<file path="config.mk">
export PLATFORM = asap7
export DESIGN_NAME = prbs_lfsr_predict
export DESIGN_NICKNAME = d
export VERILOG_FILES = /design/src/rtl/prbs_lfsr_predict.sv
export SDC_FILE = /design/constraint.sdc
export NUM_CORES = 1
export LEC_CHECK = 0
export ABC_AREA = 1
export BUFFER_PORTS_ARGS = -buffer_cell BUFx2_ASAP7_75t_R
export CAP_MARGIN = 30
export CORE_AREA = 0.8 0.8 4.9 5.1
export CORNER = TC
export DETAILED_ROUTE_END_ITERATION = 7
export DIE_AREA = 0 0 5.7 5.9
export PLACE_DENSITY = 0.48
export SETUP_SLACK_MARGIN = 40.0
export SYNTH_ARGS = -nofsm -noshare
export SYNTH_HDL_FRONTEND = slang
export SYNTH_SLANG_ARGS = --single-unit
</file>
<file path="constraint.sdc">
# times in ps, capacitances in fF
create_clock -name clk -period 167 [get_ports clk]
set_input_delay 33.4 -clock clk [delete_from_list [all_inputs] [get_ports clk]]
set_output_delay 33.4 -clock clk [all_outputs]
set_load 0.5 [all_outputs]
</file>
<file path="src/rtl/prbs_lfsr_predict.sv">
// Local PRBS shift register: predicts the next bit and shifts in either the
// received bit (while acquiring) or its own prediction (while locked).
module prbs_lfsr_predict #(
  parameter int ORDER = 7,
  parameter int TAP_A = 7,
  parameter int TAP_B = 6
) (
  input  logic clk,
  input  logic reset,
  input  logic i_shift,      // advance on this cycle
  input  logic i_sel_pred,   // 1: feed back prediction, 0: feed received bit
  input  logic i_bit,        // received bit
  output logic o_pred,       // predicted value of the current received bit
  output logic o_next_zero   // register would be all-zero after this shift
);

  logic [ORDER-1:0] r_s;
  logic [ORDER-1:0] w_s_next;
  logic             w_in;

  assign o_pred      = r_s[TAP_A-1] ^ r_s[TAP_B-1];
  assign w_in        = i_sel_pred ? o_pred : i_bit;
  assign w_s_next    = {r_s[ORDER-2:0], w_in};
  assign o_next_zero = (w_s_next == '0);

  // s[0] holds the newest bit; only valid bits move the register.
  always_ff @(posedge clk) begin
    if (reset)        r_s <= '0;
    else if (i_shift) r_s <= w_s_next;
  end

endmodule

</file>
# == Word-level counts from Yosys, hierarchy flattened ==
# Cells that the tools add are included.
# classes
muxes,1
bitwise,1
reduce_logical,1
# op_table
operator,n
logical NOT 7 bit,1
two-way mux 1 bit,1
XOR 1 bit,1
# word_totals
regBits,7
output_inout_bits,2

# == Longest topological paths before layout ==
# logic_depth
word_depth,3
ltp_mapped,4
ltp_nobuf,4

# == Worst setup path before layout ==
# Ideal clock, no wire load.
# synth_timing
path_kind,register to output
start,register r_s[5]
end,output o_next_zero
arrival_time_ps,136.9
slack_ps,-3.3
stages_incl_launch_ff,4
path_buffers,0
cell_sequence,DFFHQNx1 XOR2x2 AOI21x1 AND2x4
# synth_via
elab_chain_cells,3
# synth_rtl
item,line_no,source
start: declaration,17,logic [ORDER-1:0] r_s;
start signal: assignment,29,else if (i_shift) r_s <= w_s_next;
XOR 1 bit,21,assign o_pred = r_s[TAP_A-1] ^ r_s[TAP_B-1];
via o_pred,13,"output logic o_pred,"
two-way mux 1 bit,22,assign w_in = i_sel_pred ? o_pred : i_bit;
logical NOT 7 bit,24,assign o_next_zero = (w_s_next == '0);
end: declaration,14,output logic o_next_zero
# The timed path passes the listed nets, and every way through them passes these cells.

# == Final worst setup path ==
# layout_timing
start,register r_s[5]
end,output o_next_zero
# layout_via
elab_chain_cells,3
# layout_rtl
item,line_no
XOR 1 bit,21
two-way mux 1 bit,22
logical NOT 7 bit *,24
# Mark *: on every way between the ends. The rest lies on a longest branch, timed or not.

==> out/results.txt <==
Routed WL per cell - 1.024 um
M3 Routed Length - 48 um
First-pass GRT wire length - 141 um
Max clock buf depth - 2
Yosys cell types - 11
GRT overflow - 0
Crit-path slowest cell - DFFHQNx1
Max stage delay on crit path - 56 ps
Antenna diode count - 0
Wire length on M2 - 27 um
Root buffer cell - BUFx2
Comb power frac - 0.256
Worst-path cell chain - XOR2x2 -> AOI21x1 -> AND2x4 -> BUFx6f
RePlAce Congestion - 0.4583
FILL cells - 84
Nets - 60
Largest cells by area after synthesis - DFFHQNx1 (44%), AOI21x1 (20%), AO21x1 (13%)
Largest Register - r_s
Maximum VDD drop - 3.747 mV
Core Footprint - 16.40 sq um
Syn Inst Count - 32
Slew @ Worst Pin - 45.15 ps
Largest net degree at the start of global routing - 8
Vias/cell - 4.167
Run status - finished with violations
Startpoint Class - flip-flop
Sequential element share of the synthesized area - 0.4430
Routed WL - 86 um
# placed instances - 74
H-tree Lvls - 1
# IOs - 7
Largest regs - r_s: 7 flops
Max reg flops - 7
Initial Util - 0.2809
Die ar. - 33.63 sq um
Clock power frac - 0.321
Non-filler cells, final - 84
Vias in the first global route - 367
Commonest non-fill, non-tap cell in the layout - BUFx3
# DRC - 0
Synth Warn # - 1
WL M4 - 6 um
Power per Cell Area - 17770 nW/um^2
Post-Synthesis Cell Area - 4.607 sq um
Setup violators final - 3
Final worst slack - -49.61 ps
Chip width - 5.700 um
P_leak - 0.006246 uW
Worst-path clk slew - 15 ps
NetSw - 34.66 uW
Worst Path Max Fanout - 2
Internal - 97.95 uW
Switching Share - 0.2614
Fin. Hold Viols - 0
DP HPWL - 65.80 um
Maxcap violations - 0
Global Route Usage Sum - 0.03631
Vias - 350
Router iterations before antenna repair - 2
Max Clk Rate - 4616 MHz
Relative slew slack - 0.8589
Antenna viol nets, final - 0
Total CTS buffers - 3
Worst-Skew Late Latency - 37 ps
Crit path DAT - 183 ps
IO Port Bufs - 6
Net Count, Synth - 37
CP Capture Type - primary output
Crit share post-route - 1.297
Clock skew - 1.645 ps
Max-slew violations - 0
RSZ-0062 raised after global routing - yes
#FFs+latches synth - 7
Core Rows - 15
Violated checks - setup timing
Area growth from synthesis to layout - 62.04%
Most area-hungry cell type in the Yosys netlist - DFFHQNx1
Post-Syn Area per Cell - 0.1440 sq um
Hold Slack - 30.14 ps
Layout cell share with drive strength beyond 1 - 0.5000
Critical path class - flip-flop to primary output
Worst EP required - 134 ps
Tmin final - 216.6 ps
Die Y-Extent - 5.900 um
CTS tree - done
Iter 0 DRT Violations - 2
Flop pwr share - 0.423
HP Class - primary input to flip-flop
Most frequent cells in the layout - BUFx3 (13), AOI21x1 (8), BUFx2 (8)
Synth top area share - 0.4430
Clock sinks - 7
-- area by class of cell --
type,count,area [sq um],share of cell area
clock buffers,4,0.2916,0.03906
multi-input cells,22,2.420,0.3242
well taps,30,0.8748,0.1172
repair buffers,19,1.720,0.2305
inverters,2,0.1166,0.01563
flip-flops and latches,7,2.041,0.2734
-- cells by family (layout without fill, tap and decap cells) --
group,after synthesis,in the layout,share of synthesized area
compound gates,15,15,0.3354
flops,7,7,0.4430
simple gates,6,6,0.1424
buf+inv,3,25,0.04430
xor+xnor,1,1,0.03481
-- through the flow --
step | total power [uW] | util | area, sq um | setup WS [ps] | TNS [ps]
2_1_floorplan | 73.98 | - | 4.636 | -1.656 | -1.656
3_3_place_gp | 83.53 | 0.3929 | 6.444 | -14.09 | -14.09
3_5_place_dp | 84.09 | 0.3929 | 6.444 | -16.15 | -16.15
4_1_cts | 130.0 | 0.4329 | 7.100 | -51.96 | -73.57
5_1_grt | 137.2 | 0.4551 | 7.465 | -57.41 | -111.1
6_report | 132.6 | 0.4551 | 7.465 | -49.61 | -83.38
-- worst max-delay path, delay by kind of cell (launching register included) --
family	cells	cell delay (ps)
xor+xnor	1	40
flops	1	56
simple gates	1	22
buf+inv	1	15
compound gates	1	13
-- power by group through the flow --
stage / Sequential, uW / Combinational [uW] / Clock [uW]
floorplan: 58.2 / 15.8 / 0
global placement: 57.5 / 26.0 / 0
detailed placement: 57.6 / 26.5 / 0
CTS: 56.1 / 30.8 / 43.1
global route: 56.3 / 35.7 / 45.1
finish: 56.2 / 34.0 / 42.5
-- worst paths after layout --
path | depth (start not counted) | slack [ps] | start | end
worst min register to register | 1 | 61 | r_s[4] | r_s[5]
worst min-delay path | 3 | 30 | reset | r_s[2]
worst max register to register | 6 | -17 | r_s[5] | r_s[0]
worst max-delay path | 4 | -50 | r_s[5] | o_next_zero
-- per-layer routing --
| metal | vias to the layer above | global-route usage | part of all wire |
|---|---|---|---|
| M2 | 173 | 0.05502 | 0.31 |
| M7 | - | 0 | 0 |
| M1 | 152 | - | - |
| M3 | 18 | 0.08087 | 0.56 |
| M5 | 0 | 0.02891 | 0.047 |
| M4 | 7 | 0.01355 | 0.070 |
| M6 | 0 | 0 | 0 |
-- synthesized netlist by cell type --
cell type / instances
NAND2x1: 3
BUFx3: 1
AND2x4: 1
XOR2x2: 1
AO21x1: 7
NOR2x1: 1
NOR3x1: 1
AOI21x1: 8
INVx3: 1
DFFHQNx1: 7
INVx1: 1
-- what timing repair did --
action,CTS,global route
resized for setup,4,1
pin swaps,5,2
hold buffers,0,0
hold endpoints to repair,0,0
endpoints found under the setup margin,4,8
setup buffers,2,4
Note: power is estimated with default switching activity, not from simulation.
